### src/rtl/muxbit_arb.sv
// Output-port arbiter for the 4-way bit-mux stage: round-robin or pinned
// owner, held per packet, with a stall watchdog.
module muxbit_arb #(
  parameter int NEXTHOPWIDTH = 4,
  parameter int TIMEOUT      = 255
) (
  input  logic                    clk,
  input  logic                    rst,
  input  logic [NEXTHOPWIDTH-1:0] req,
  input  logic [NEXTHOPWIDTH-1:0] last,
  input  logic                    out_ready,
  input  logic                    cfg_ovr_en,
  input  logic [1:0]              cfg_ovr_idx,
  output logic [NEXTHOPWIDTH-1:0] sel,
  output logic [NEXTHOPWIDTH-1:0] override,
  output logic [NEXTHOPWIDTH-1:0] gnt,
  output logic                    busy,
  output logic                    err_timeout
);

  typedef enum logic [1:0] {
    IDLE     = 2'd0,
    LOCK     = 2'd1,
    OVR_LOCK = 2'd2
  } state_e;

  localparam logic [7:0] WD_MAX = 8'(TIMEOUT - 1);
  localparam int         NW     = NEXTHOPWIDTH;

  state_e          state_q, state_d;
  logic [1:0]      owner_q, owner_d;
  logic [1:0]      rr_ptr_q, rr_ptr_d;
  logic [7:0]      wd_cnt_q, wd_cnt_d;
  logic            err_q, err_d;
  logic [NW-1:0]   sel_q, sel_d;
  logic [NW-1:0]   ovr_q, ovr_d;

  logic            locked;
  logic            own_req;
  logic            own_last;
  logic            xfer;
  logic            release_pkt;
  logic [NW-1:0]   own_oh;
  logic [2*NW-1:0] req2;
  logic [2*NW-1:0] rot_w;
  logic [NW-1:0]   rot;
  logic            rr_hit;
  logic [1:0]      rr_off;

  assign locked   = (state_q != IDLE);
  assign own_req  = req[owner_q];
  assign own_last = last[owner_q];
  assign xfer     = locked & own_req & out_ready;
  assign own_oh   = NW'(1) << owner_q;

  // Rotate so bit 0 is the input at rr_ptr; lowest set bit wins.
  assign req2 = {req, req};
  assign rot_w = req2 >> rr_ptr_q;
  assign rot = rot_w[NW-1:0];

  always_comb begin
    rr_hit = 1'b0;
    rr_off = 2'd0;
    for (int i = NW - 1; i >= 0; i--) begin
      if (rot[i]) begin
        rr_hit = 1'b1;
        rr_off = 2'(i);
      end
    end
  end

  always_comb begin
    state_d     = state_q;
    owner_d     = owner_q;
    rr_ptr_d    = rr_ptr_q;
    wd_cnt_d    = wd_cnt_q;
    err_d       = 1'b0;
    release_pkt = 1'b0;
    unique case (state_q)
      IDLE: begin
        wd_cnt_d = 8'd0;
        if (cfg_ovr_en) begin
          if (req[cfg_ovr_idx]) begin
            owner_d = cfg_ovr_idx;
            state_d = OVR_LOCK;
          end
        end else if (rr_hit) begin
          owner_d = rr_ptr_q + rr_off;
          state_d = LOCK;
        end
      end
      LOCK, OVR_LOCK: begin
        if (own_req) begin
          wd_cnt_d = 8'd0;
          if (xfer && own_last) begin
            release_pkt = 1'b1;
          end
        end else if (wd_cnt_q == WD_MAX) begin
          wd_cnt_d    = 8'd0;
          err_d       = 1'b1;
          release_pkt = 1'b1;
        end else begin
          wd_cnt_d = wd_cnt_q + 8'd1;
        end
        if (release_pkt) begin
          state_d = IDLE;
          if (state_q == LOCK) begin
            rr_ptr_d = owner_q + 2'd1;
          end
        end
      end
      default: begin
        state_d = IDLE;
      end
    endcase
  end

  // Mux controls are registered from the next owner so they are glitch-free.
  always_comb begin
    sel_d = '0;
    ovr_d = '0;
    unique case (1'b1)
      (state_d == LOCK):     sel_d = NW'(1) << owner_d;
      (state_d == OVR_LOCK): ovr_d = NW'(1) << owner_d;
      default: ;
    endcase
  end

  always_ff @(posedge clk or negedge rst) begin
    if (!rst) begin
      state_q  <= IDLE;
      owner_q  <= 2'd0;
      rr_ptr_q <= 2'd0;
      wd_cnt_q <= 8'd0;
      err_q    <= 1'b0;
      sel_q    <= '0;
      ovr_q    <= '0;
    end else begin
      state_q  <= state_d;
      owner_q  <= owner_d;
      rr_ptr_q <= rr_ptr_d;
      wd_cnt_q <= wd_cnt_d;
      err_q    <= err_d;
      sel_q    <= sel_d;
      ovr_q    <= ovr_d;
    end
  end

  assign sel         = sel_q;
  assign override    = ovr_q;
  assign gnt         = xfer ? own_oh : '0;
  assign busy        = locked;
  assign err_timeout = err_q;

endmodule

### config.mk
export PLATFORM = ihp-sg13g2
export DESIGN_NAME = muxbit_arb
export DESIGN_NICKNAME = d
export VERILOG_FILES = /design/src/rtl/muxbit_arb.sv
export SDC_FILE = /design/constraint.sdc
export NUM_CORES = 1
export LEC_CHECK = 0
export BUFFER_PORTS_ARGS = -buffer_cell sg13g2_buf_2
export CORE_UTILIZATION = 40
export CTS_BUF_LIST = sg13g2_buf_16
export DETAILED_ROUTE_END_ITERATION = 6
export SLEW_MARGIN = 15
export SYNTH_ARGS = -nofsm -noshare
export SYNTH_HDL_FRONTEND = slang
export SYNTH_SLANG_ARGS = --single-unit
### constraint.sdc
create_clock -name clk -period 4.2 [get_ports clk]
set_clock_uncertainty 0.2 [all_clocks]
set_input_delay 0.42 -clock clk [delete_from_list [all_inputs] [get_ports clk]]
set_output_delay 0.42 -clock clk [all_outputs]
set_load 0.02 [all_outputs]
==> summary.txt, run 1 <==
Metal4 routed wirelength -> 142 µm
TritonCTS clock tree -> done
critical path data arrival time -> 1.41 ns
Final nets -> 189
GR Metal3 Demand/Resource -> 0.0714
register bit count reported by yosys -> 23
GRT Metal2 Usage -> 0.132
sequential share of the synthesized area -> 0.474
Tightest Hold Check Type -> register to register
primary flip-flop cell chosen by synthesis mapping -> sg13g2_dfrbpq_1
Post-route DRC -> 0
first-pass GRT wire length -> 6900 µm
biggest area consumer among synthesized cells -> sg13g2_dfrbpq_1
total number of vias -> 1082
Netlist Area Pre-Place -> 2380 µm²
dominant combinational cell family by area after synthesis -> simple AND/OR/NAND/NOR gates
type of the worst setup path -> input port to register
Critical Path Max Stage Delay -> 0.33 ns
GPL Wtd Cong -> 0.567
Compound-Gate Fraction of Synth Area -> 0.0733
number of clock sinks -> 23
Total Routing Usage GR -> 0.0498
H-tree depth -> 2
number of unique standard cell types used by synthesis -> 32
Startpoint Class -> input port
via count of the first global-routing pass -> 1122
Static Leakage -> 200 nW
Final min period -> 1.62 ns
detail-routed via count per cell -> 6.22
number of buffer and inverter instances along the worst setup path -> 2
area fraction of the dominant cell type after synthesis -> 0.474
worst path required time -> 3.99 ns
register-to-register setup slack -> 2.59 ns
worst min-delay path endpoint -> wd_cnt_q[5]
Die Y-Extent -> 112 µm
Layout area overhead -> 17.6%
final max-slew violation count -> 0
later-pin clock latency in the skew report -> 0.13 ns
cell row count -> 20
sum of internal, switching and leakage power -> 0.897 mW
worst relative slew slack -> 0.857
Metal2 Wirelength -> 2300 µm
maximum operating frequency -> 0.618 GHz
global routing's busiest layer -> Metal2
ratio of cells with drive above 1 in the final layout -> 0.207
cells taking the most area after synthesis -> sg13g2_dfrbpq_1 (47%), sg13g2_nor3_1 (5.7%), sg13g2_buf_8 (4.0%)
starting density of the core -> 0.412
most used cells in the layout excluding fill and tap cells -> sg13g2_buf_2 (27), sg13g2_dfrbpq_1 (23), sg13g2_nor3_1 (15)
total gr overflow -> 0
post-CTS resize count -> 0
most common cell after layout, fill and taps aside -> sg13g2_buf_2
dpl ws -> 2.45 ns
max-fanout violation count -> 0
r2r startpoint -> owner_q[1]
synthesized area per cell -> 17.1 µm²
number of placed instances with taps included -> 168
Worst Max-Slew Pin Slew -> 0.358 ns
kind of end point of the critical path -> register
area of the placeable core -> 5770 µm²
Cells on Worst Hold Path -> 2
Metal4 demand-to-capacity share in global routing -> 0.00387
detailed-routing iteration count for the pre-antenna-repair pass -> 4
final wirelength -> 4230 µm
Inserted Clock Buffers -> 5
launch point of the worst hold path -> wd_cnt_q[5]
Pwr per Cell Area -> 321 nW/µm²
wire length on Metal3 -> 1780 µm
layout filler cell count -> 344
number of instances in the synthesized netlist -> 139
hold violation count in the final report -> 0
least setup slack across all paths after layout -> 2.58 ns
nets in the synthesized netlist -> 153
synthesis warning total -> 1
family with the most delay on the worst path -> simple AND/OR/NAND/NOR gates
Iter 0 DRT Violations -> 54
FF-to-FF End -> sel[2]
FF-to-FF path depth -> 5
Detailed Place HPWL -> 3440 µm
max-capacitance violation count -> 0
horizontal die dimension -> 112 µm
area fraction in and, or, nand and nor cells after synthesis -> 0.272
final standard cell utilization of the core -> 0.484
tapcell count -> 0
worst ir drop on vdd -> 1.19 mV
area of the die -> 12600 µm²
slowest cell on the critical path -> sg13g2_a221oi_1
setup repair after global routing missed its margin -> false
clock root cell -> sg13g2_buf_16
quantity of hold-fixing buffers added after cts -> 0
result of the run -> complete, no violations
summed negative setup slack over all endpoints -> 0 ns
largest net degree at the start of global routing -> 9
post-route ant nets -> 0
routed wire length per instance -> 24.3 µm
ordered list of cells on the worst path -> buf_2 > mux2_1 > and2_1 > nand2_1 > a221oi_1 > inv_2 > nor3_1
CP Max Fanout -> 7
setup fix buffers added after clock tree synthesis -> 0
post-route non-filler standard cell count -> 174
# diodes -> 0
setup violators final -> 0
number of port buffers -> 27
top-level port count -> 28
initial antenna violation count -> 0
parity-gate share of the synthesized area counting xor and xnor cells -> 0.0489
crit share post-route -> 0.385
buffers from clock root to sink, at most -> 2
multiplexer share of the synthesized area -> 0.0550
post-CTS clock slew at the launch and capture registers of the worst setup and hold paths -> 0.02 ns
Yosys cell counts (all sizes together), types with 3 or more instances:
cell type	number
nor2	11
nand3	6
nand2b	5
mux2	3
a21oi	3
inv	13
nand2	8
nand4	3
dfrbpq	23
and2	4
nor3	15
buf	5
xor2	6
o21ai	9
nor4	5
cell families after synthesis:
group / after synthesis
and+or+nand+nor: 68
DFF: 23
AOI/OAI and AO/OA: 17
buffers and inverters: 18
xor gates and xnor gates: 8
muxes: 5
how the worst max path moves through the flow:
stage / to / cells past startpoint / startpoint
floorplan: rr_ptr_q[1] / 5 / req[3]
global placement: override[0] / 7 / cfg_ovr_idx[0]
detailed placement: override[0] / 7 / cfg_ovr_idx[0]
finish: override[0] / 7 / req[0]
global route: sel[2] / 6 / owner_q[0]
CTS: sel[2] / 6 / owner_q[0]
power by group:
group	total, mW	internal [mW]	switching (mW)
Combinational	0.247	0.104	0.144
Clock	0.237	0.174	0.0635
Sequential	0.412	0.379	0.0333
Total	0.897	0.656	0.241
registers in the layout, summed over array words and instances (netlist names):
name	flops
wd_cnt_q	8
override	4
sel	4
owner_q	2
rr_ptr_q	2
state_q	2
err_timeout	1
worst reg2reg max path: cells and delay by family, from the launching register on:
family / cells / stage delay (ns)
and+or+nand+nor: 3 / 0.45
DFF: 1 / 0.30
muxes: 1 / 0.37
AOI/OAI and AO/OA: 1 / 0.17
area by class of cell:
| type | instances | area [µm²] | share of cell area |
|---|---|---|---|
| sequential | 23 | 1130 | 0.403 |
| multi-input combinational | 98 | 1070 | 0.382 |
| timing repair buffer | 34 | 296 | 0.106 |
| clock buffer | 5 | 227 | 0.0812 |
| inverter | 13 | 72.6 | 0.0260 |
| clock inverter | 1 | 5.44 | 0.00195 |
per-layer routing:
layer,vias up,share of wire
Metal1,580,-
Metal2,479,0.54
Metal3,23,0.42
Metal4,0,0.034
Metal5,-,0
per-stage QoR:
stage | hold slack [ns] | area, µm²
detailed placement | 0.110 | 2560
CTS | 0.127 | 2790
global placement | 0.115 | 2560
floorplan | 0.0876 | 2380
global route | 0.137 | 2790
finish | 0.122 | 2790
(Power assumes the default switching activity.)
==> run 2: changes to the inputs <==
==> constraint.sdc (replaced) <==
create_clock -name clk -period 1.5 [get_ports clk]
set_clock_uncertainty 0.2 [all_clocks]
set_input_delay 0.15 -clock clk [delete_from_list [all_inputs] [get_ports clk]]
set_output_delay 0.15 -clock clk [all_outputs]
set_load 0.02 [all_outputs]
==> run 2 against run 1 <==
Compared with the run above:
- sequential power rose to 2.8 times the previous value
- power rose to 2.9 times the previous value
- via count up 2.2%
- hold slack worse by 0.065 ns
- cell count up 5.2%
- first-iteration DRC count up 59%
- sequential cell count unchanged
- critical endpoint is now override[2]
==> summary.txt, run 2 (synthesized netlist as in run 1, its figures left out) <==
result of the run -> complete, no violations
tapcell count -> 0 (unchanged)
worst path required time -> 1.29 ns (-2.70 ns)
ratio of cells with drive above 1 in the final layout -> 0.213 (+0.00622)
buffers from clock root to sink, at most -> 2 (unchanged)
setup repair after global routing missed its margin -> false
H-tree depth -> 2 (unchanged)
post-CTS clock slew at the launch and capture registers of the worst setup and hold paths -> 0.02 ns (about the same)
via count of the first global-routing pass -> 1107 (-1.3%)
CP Launch Point -> state_q[0]
endpoint of the most critical setup path -> override[2]
later-pin clock latency in the skew report -> 0.13 ns (about the same)
cell area after placement -> 2630 µm² (+2.5%)
critical path data arrival time -> 1.20 ns (-0.21 ns)
Startpoint Class -> register
initial antenna violation count -> 0 (unchanged)
Post-route DRC -> 0 (unchanged)
Static Leakage -> 195 nW (-2.3%)
hold slack final -> 0.0569 ns (-0.0653 ns)
final standard cell area without fillers -> 2870 µm² (+2.7%)
layout filler cell count -> 351 (+2.0%)
final max-slew violation count -> 0 (unchanged)
Total Routing Usage GR -> 0.0494 (-0.000416)
area of the die -> 12600 µm² (unchanged)
post-route ant nets -> 0 (unchanged)
cell row count -> 20 (unchanged)
most common cell after layout, fill and taps aside -> sg13g2_buf_2
number of clock sinks -> 23 (unchanged)
post-CTS resize count -> 0 (unchanged)
global routing's busiest layer -> Metal2
TritonCTS clock tree -> done
Pwr per Cell Area -> 895 nW/µm² (+180%)
horizontal die dimension -> 112 µm (unchanged)
register-to-register setup slack -> 0.09 ns (-2.50 ns)
most used cells in the layout excluding fill and tap cells -> sg13g2_buf_2 (28), sg13g2_dfrbpq_1 (22), sg13g2_nor3_1 (15), sg13g2_buf_1 (15), sg13g2_inv_1 (13)
largest net degree at the start of global routing -> 9 (unchanged)
detailed-routing iteration count for the pre-antenna-repair pass -> 4 (unchanged)
setup fix buffers added after clock tree synthesis -> 0 (unchanged)
hold violation count in the final report -> 0 (unchanged)
Final nets -> 198 (+4.8%)
clock root cell -> sg13g2_buf_16
# diodes -> 0 (unchanged)
register with the highest flop count -> wd_cnt_q
worst relative slew slack -> 0.901 (+0.0441)
quantity of hold-fixing buffers added after cts -> 0 (unchanged)
crit share post-route -> 0.938
total number of vias -> 1106 (+2.2%)
Tightest Hold Check Type -> input port to asynchronous set/reset pin
number of placed instances with taps included -> 177 (+5.4%)
Layout area overhead -> 20.8%
number of port buffers -> 27 (unchanged)
max-capacitance violation count -> 0 (unchanged)
type of the worst setup path -> register to register
final wirelength -> 4290 µm (+1.5%)
r2r startpoint -> state_q[0]
Detailed Place HPWL -> 3560 µm (+3.4%)
max reg flops -> 8 (unchanged)
top-level port count -> 28 (unchanged)
kind of end point of the critical path -> register
FF-to-FF End -> override[2]
Metal4 demand-to-capacity share in global routing -> 0 (-0.00387)
max-fanout violation count -> 0 (unchanged)
first-pass GRT wire length -> 6850 µm (-0.83%)
detail-routed via count per cell -> 6.04 (-2.8%)
Worst Max-Slew Pin Slew -> 0.248 ns (-0.111 ns)
total gr overflow -> 0 (unchanged)
CP Max Fanout -> 5 (-2)
maximum operating frequency -> 0.711 GHz
worst ir drop on vdd -> 6.04 mV (+410%)
post-route non-filler standard cell count -> 183 (+5.2%)
setup violators final -> 0 (unchanged)
Inserted Clock Buffers -> 5 (unchanged)
summed negative setup slack over all endpoints -> 0 ns (unchanged)
Final min period -> 1.41 ns
FF-to-FF path depth -> 6 (+1)
GRT Metal2 Usage -> 0.126 (-0.00580)
starting density of the core -> 0.412 (unchanged)
GPL Wtd Cong -> 0.572 (+0.81%)
area of the placeable core -> 5770 µm² (unchanged)
GR Metal3 Demand/Resource -> 0.0772 (+0.00580)
Iter 0 DRT Violations -> 86 (+59%)
Die Y-Extent -> 112 µm (unchanged)
routed wire length per instance -> 23.4 µm (-3.5%)
[run 2: cell types whose count changed in the layout (fill, tap and decap cells not counted), sizes merged]
cell	delta
buf	+9
[run 2: critical path: stages (launching register included)]
cell	delay [ns]
sg13g2_dfrbpq_1	0.21
sg13g2_nor2_1	0.17
sg13g2_and3_1	0.21
sg13g2_or3_1	0.10
sg13g2_and4_1	0.16
sg13g2_inv_1	0.09
sg13g2_nor3_1	0.12
[run 2: area by class of cell]
cell class / count / area (µm²) / area share
Inverter: 13 / 72.6 / 0.0253
Timing Repair Buffer: 43 / 363 / 0.127
Clock inverter: 1 / 5.44 / 0.00190
Clock buffer: 5 / 227 / 0.0791
Multi-Input combinational cell: 98 / 1070 / 0.374
Sequential cell: 23 / 1130 / 0.393
[run 2: where the power goes]
group / total [mW] / internal (mW) / switching (mW)
logic: 0.763 / 0.326 / 0.437
registers: 1.15 / 1.06 / 0.0817
clock network: 0.659 / 0.486 / 0.172
total: 2.57 / 1.88 / 0.691
[run 2: how the worst min path moves through the flow]
| stage | to | slack (ns) | depth (start not counted) |
|---|---|---|---|
| after detailed placement | wd_cnt_q[5] | 0.12 | 2 |
| final | rr_ptr_q[0] | 0.06 | 1 |
| after global placement | wd_cnt_q[5] | 0.11 | 2 |
| after global routing | rr_ptr_q[0] | 0.07 | 1 |
| after CTS | rr_ptr_q[0] | 0.06 | 1 |
| after floorplan | err_timeout | 0.05 | 0 |
[run 2: metrics by stage]
stage / util / total power, mW / worst slack (ns)
global route: 0.497 / 2.70 / 0.00244
finish: 0.497 / 2.57 / 0.0928
global placement: 0.455 / 1.88 / 0.146
CTS: 0.496 / 2.58 / 0.0568
floorplan: - / 1.73 / 0.0916
detailed placement: 0.455 / 1.91 / 0.0382
[run 2: layer usage]
layer | wire length (µm) | part of all wire
Metal2 | 2330 | 0.54
Metal3 | 1900 | 0.44
Metal5 | 0 | 0
Metal4 | 60 | 0.014
==> run 3: changes to the inputs <==
--- a/config.mk
+++ b/config.mk
@@ -5,6 +5,7 @@
 export SDC_FILE = /design/constraint.sdc
 export NUM_CORES = 1
 export LEC_CHECK = 0
+export ABC_AREA = 1
 export BUFFER_PORTS_ARGS = -buffer_cell sg13g2_buf_2
 export CORE_UTILIZATION = 40
 export CTS_BUF_LIST = sg13g2_buf_16
==> run 3 against run 2 <==
Compared with the run above:
- die area increased by 1.7%
- fmax is 9.8% lower
- the run now ends with setup timing unresolved
- sequential share of layout area fell by 4.1 points
- power is 16% higher
- largest power group is now combinational logic
- sequential power about the same
- largest cell class is now multi-input gates
==> summary.txt, run 3 <==
detailed-routing iteration count for the pre-antenna-repair pass -> 4 (unchanged)
Layout area overhead -> 31.8%
Net Switching -> 0.928 mW (+34%)
total gr overflow -> 0 (unchanged)
top-level port count -> 28 (unchanged)
slowest cell on the critical path -> sg13g2_dfrbpq_2
Netlist Area Pre-Place -> 2430 µm² (+2.5%)
combinational group share of total power -> 0.403 (+0.106)
r2r startpoint -> rr_ptr_q[0]
ratio of cells with drive above 1 in the final layout -> 0.305 (+0.0923)
post-CTS clock slew at the launch and capture registers of the worst setup and hold paths -> 0.02 ns (about the same)
Final min period -> 1.56 ns (+0.152 ns)
Total Routing Usage GR -> 0.0517 (+0.00235)
Final nets -> 254 (+28%)
cell area after placement -> 2800 µm² (+6.7%)
Critical Path Max Stage Delay -> 0.19 ns (-0.02 ns)
Pwr per Cell Area -> 930 nW/µm² (+4.0%)
max-capacitance violation count -> 0 (unchanged)
Static Leakage -> 178 nW (-9.0%)
clock network power share -> 0.221 (-0.036)
final wirelength -> 4590 µm (+7.0%)
register with the highest flop count -> wd_cnt_q
# diodes -> 0 (unchanged)
area fraction of the dominant cell type after synthesis -> 0.463 (-0.0116)
Metal4 routed wirelength -> 70 µm (+17%)
tapcell count -> 0 (unchanged)
primary flip-flop cell chosen by synthesis mapping -> sg13g2_dfrbpq_1
setup repair after global routing missed its margin -> true
CP Max Fanout -> 5 (unchanged)
number of unique standard cell types used by synthesis -> 22 (-31%)
family with the most delay on the worst path -> simple AND/OR/NAND/NOR gates
area of the die -> 12800 µm² (+1.7%)
hold slack final -> 0.00800 ns (-0.0489 ns)
buffers from clock root to sink, at most -> 2 (unchanged)
number of buffer and inverter instances along the worst setup path -> 5 (+4)
Die Y-Extent -> 113 µm (+0.86%)
via count of the first global-routing pass -> 1299 (+17%)
clock root cell -> sg13g2_buf_16
Metal2 Wirelength -> 2330 µm (+0.26%)
GPL Wtd Cong -> 0.495 (-14%)
synthesized area per cell -> 13.8 µm² (-19%)
type of the worst setup path -> register to register
most common cell after layout, fill and taps aside -> sg13g2_buf_2
least setup slack across all paths after layout -> -0.0597 ns (-0.152 ns)
result of the run -> finished with violations
cell occurring most often along the worst timing path -> sg13g2_nand2_2
kind of end point of the critical path -> register
TritonCTS clock tree -> done
Post-route DRC -> 0 (unchanged)
area of the placeable core -> 5880 µm² (+1.9%)
Post-synth top cells -> sg13g2_nand2_1 (31), sg13g2_nor2_1 (24), sg13g2_dfrbpq_1 (23), sg13g2_inv_1 (23), sg13g2_nor3_1 (15)
Inserted Clock Buffers -> 5 (unchanged)
max reg flops -> 8 (unchanged)
horizontal die dimension -> 113 µm (+0.86%)
ordered list of cells on the worst path -> buf_8 > inv_8 > nand2_2 > nand2_2 > o21ai_1 > nand2_2 > nand3_1 > buf_1 > nand3b_1 > a22oi_1 > buf_2 > inv_2 > nor3_2
number of port buffers -> 27 (unchanged)
Worst Max-Slew Pin Slew -> 0.245 ns (-0.00257 ns)
setup violators final -> 9 (+9)
synthesis warning total -> 1 (unchanged)
number of clock sinks -> 23 (unchanged)
largest net degree at the start of global routing -> 9 (unchanged)
register-to-register setup slack -> -0.06 ns (-0.15 ns)
H-tree depth -> 2 (unchanged)
wire length on Metal3 -> 2180 µm (+15%)
starting density of the core -> 0.414 (+0.00256)
final max-slew violation count -> 0 (unchanged)
failing checks -> setup timing
worst path required time -> 1.31 ns (+0.02 ns)
initial antenna violation count -> 0 (unchanged)
internal power -> 2.06 mW (+9.7%)
maximum operating frequency -> 0.641 GHz (-9.8%)
proportion of total power due to net switching -> 0.311 (+0.0418)
cell row count -> 20 (unchanged)
later-pin clock latency in the skew report -> 0.13 ns (about the same)
final standard cell area without fillers -> 3210 µm² (+12%)
most frequently used cell type in the post-synthesis netlist -> sg13g2_nand2_1
cells taking the most area after synthesis -> sg13g2_dfrbpq_1 (46%), sg13g2_nand2_1 (9.2%), sg13g2_nor2_1 (7.2%)
nets in the synthesized netlist -> 190 (+24%)
biggest area consumer among synthesized cells -> sg13g2_dfrbpq_1
share of total power in sequential cells -> 0.376 (-0.070)
number of instances in the synthesized netlist -> 176 (+27%)
Startpoint Class -> register
most used cells in the layout excluding fill and tap cells -> sg13g2_buf_2 (30), sg13g2_buf_1 (26), sg13g2_nand2_1 (24)
total number of vias -> 1295 (+17%)
Tightest Hold Check Type -> input port to asynchronous set/reset pin
FF-to-FF End -> override[1]
max-fanout violation count -> 0 (unchanged)
detail-routed via count per cell -> 5.42 (-10%)
hold violation count in the final report -> 0 (unchanged)
Detailed Place HPWL -> 3610 µm (+1.5%)
register bit count reported by yosys -> 23 (unchanged)
first-pass GRT wire length -> 7290 µm (+6.4%)
post-route ant nets -> 0 (unchanged)
routed wire length per instance -> 19.2 µm (-18%)
dpl ws -> -0.0474 ns (-0.0856 ns)
worst ir drop on vdd -> 13.5 mV (+120%)
critical path data arrival time -> 1.37 ns (+0.17 ns)
FF-to-FF path depth -> 13 (+7)
sequential share of the synthesized area -> 0.463 (-0.0116)
Iter 0 DRT Violations -> 42 (-51%)
worst relative slew slack -> 0.902 (+0.00103)
crit share post-route -> 1.04 (+0.102)
[run 3: cell types whose count changed in the layout (fill, tap and decap cells not counted), sizes merged, moves of 4 or more]
cell    before  now
a21oi        3    7
nand2        8   43
buf         48   63
nor2b        1   10
nand2b       5    1
nor4         5    0
nor2        11   24
xor2         6    1
inv         14   26
[run 3: layout make-up]
cell class                      instances  area, µm²
Fill cell                             380       2670
Multi-Input combinational cell        127       1180
Sequential cell                        23       1130
Timing Repair Buffer                   58        508
Clock buffer                            5        227
Inverter                               25        158
Clock inverter                          1       5.44
[run 3: per-stage QoR]
step	instances	power (mW)	TNS, ns	util
CTS	232	2.81	-0.00173	0.521
detailed placement	223	2.11	-0.183	0.477
finish	239	2.99	-0.399	0.546
global route	239	3.18	-1.68	0.546
global placement	223	2.11	-0.0230	0.477
floorplan	176	1.80	0	-
[run 3: power by group through the flow]
stage | clock, mW | sequential, mW | combinational [mW]
2_1_floorplan | 0 | 1.14 | 0.660
3_3_place_gp | 0 | 1.12 | 0.986
3_5_place_dp | 0 | 1.12 | 0.994
4_1_cts | 0.672 | 1.12 | 1.02
5_1_grt | 0.698 | 1.14 | 1.34
6_report | 0.661 | 1.12 | 1.20
[run 3: per-layer routing]
metal,part of all wire,track usage,up-vias
Metal4,0.015,0,2
Metal2,0.51,0.122,561
Metal3,0.47,0.0883,19
Metal1,-,-,713
Metal5,0.0015,0,-
[run 3: worst max path at each step]
stage                     start     endpoint  cells past startpoint
CTS                 rr_ptr_q[0]  override[2]                     16
finish              rr_ptr_q[0]  override[1]                     13
global route        rr_ptr_q[0]  override[2]                     14
global placement    rr_ptr_q[0]  override[1]                     11
floorplan           rr_ptr_q[0]  override[1]                     11
detailed placement  rr_ptr_q[0]  override[3]                     11
[run 3: cells by family (layout without fill, tap and decap cells)]
family | Yosys count | after routing | share of synthesized area
xor+xnor | 1 | 1 | 0.00596
buf+inv | 26 | 89 | 0.0805
flops | 23 | 23 | 0.463
simple gates | 108 | 108 | 0.379
compound gates | 18 | 18 | 0.0722
[run 3: what timing repair did]
item | in CTS | in global routing
gates resized for setup | 2 | 21
pin swaps | 2 | 9
setup endpoints to repair | 6 | 21
setup buffers | 3 | 7
hold buffers | 0 | 0
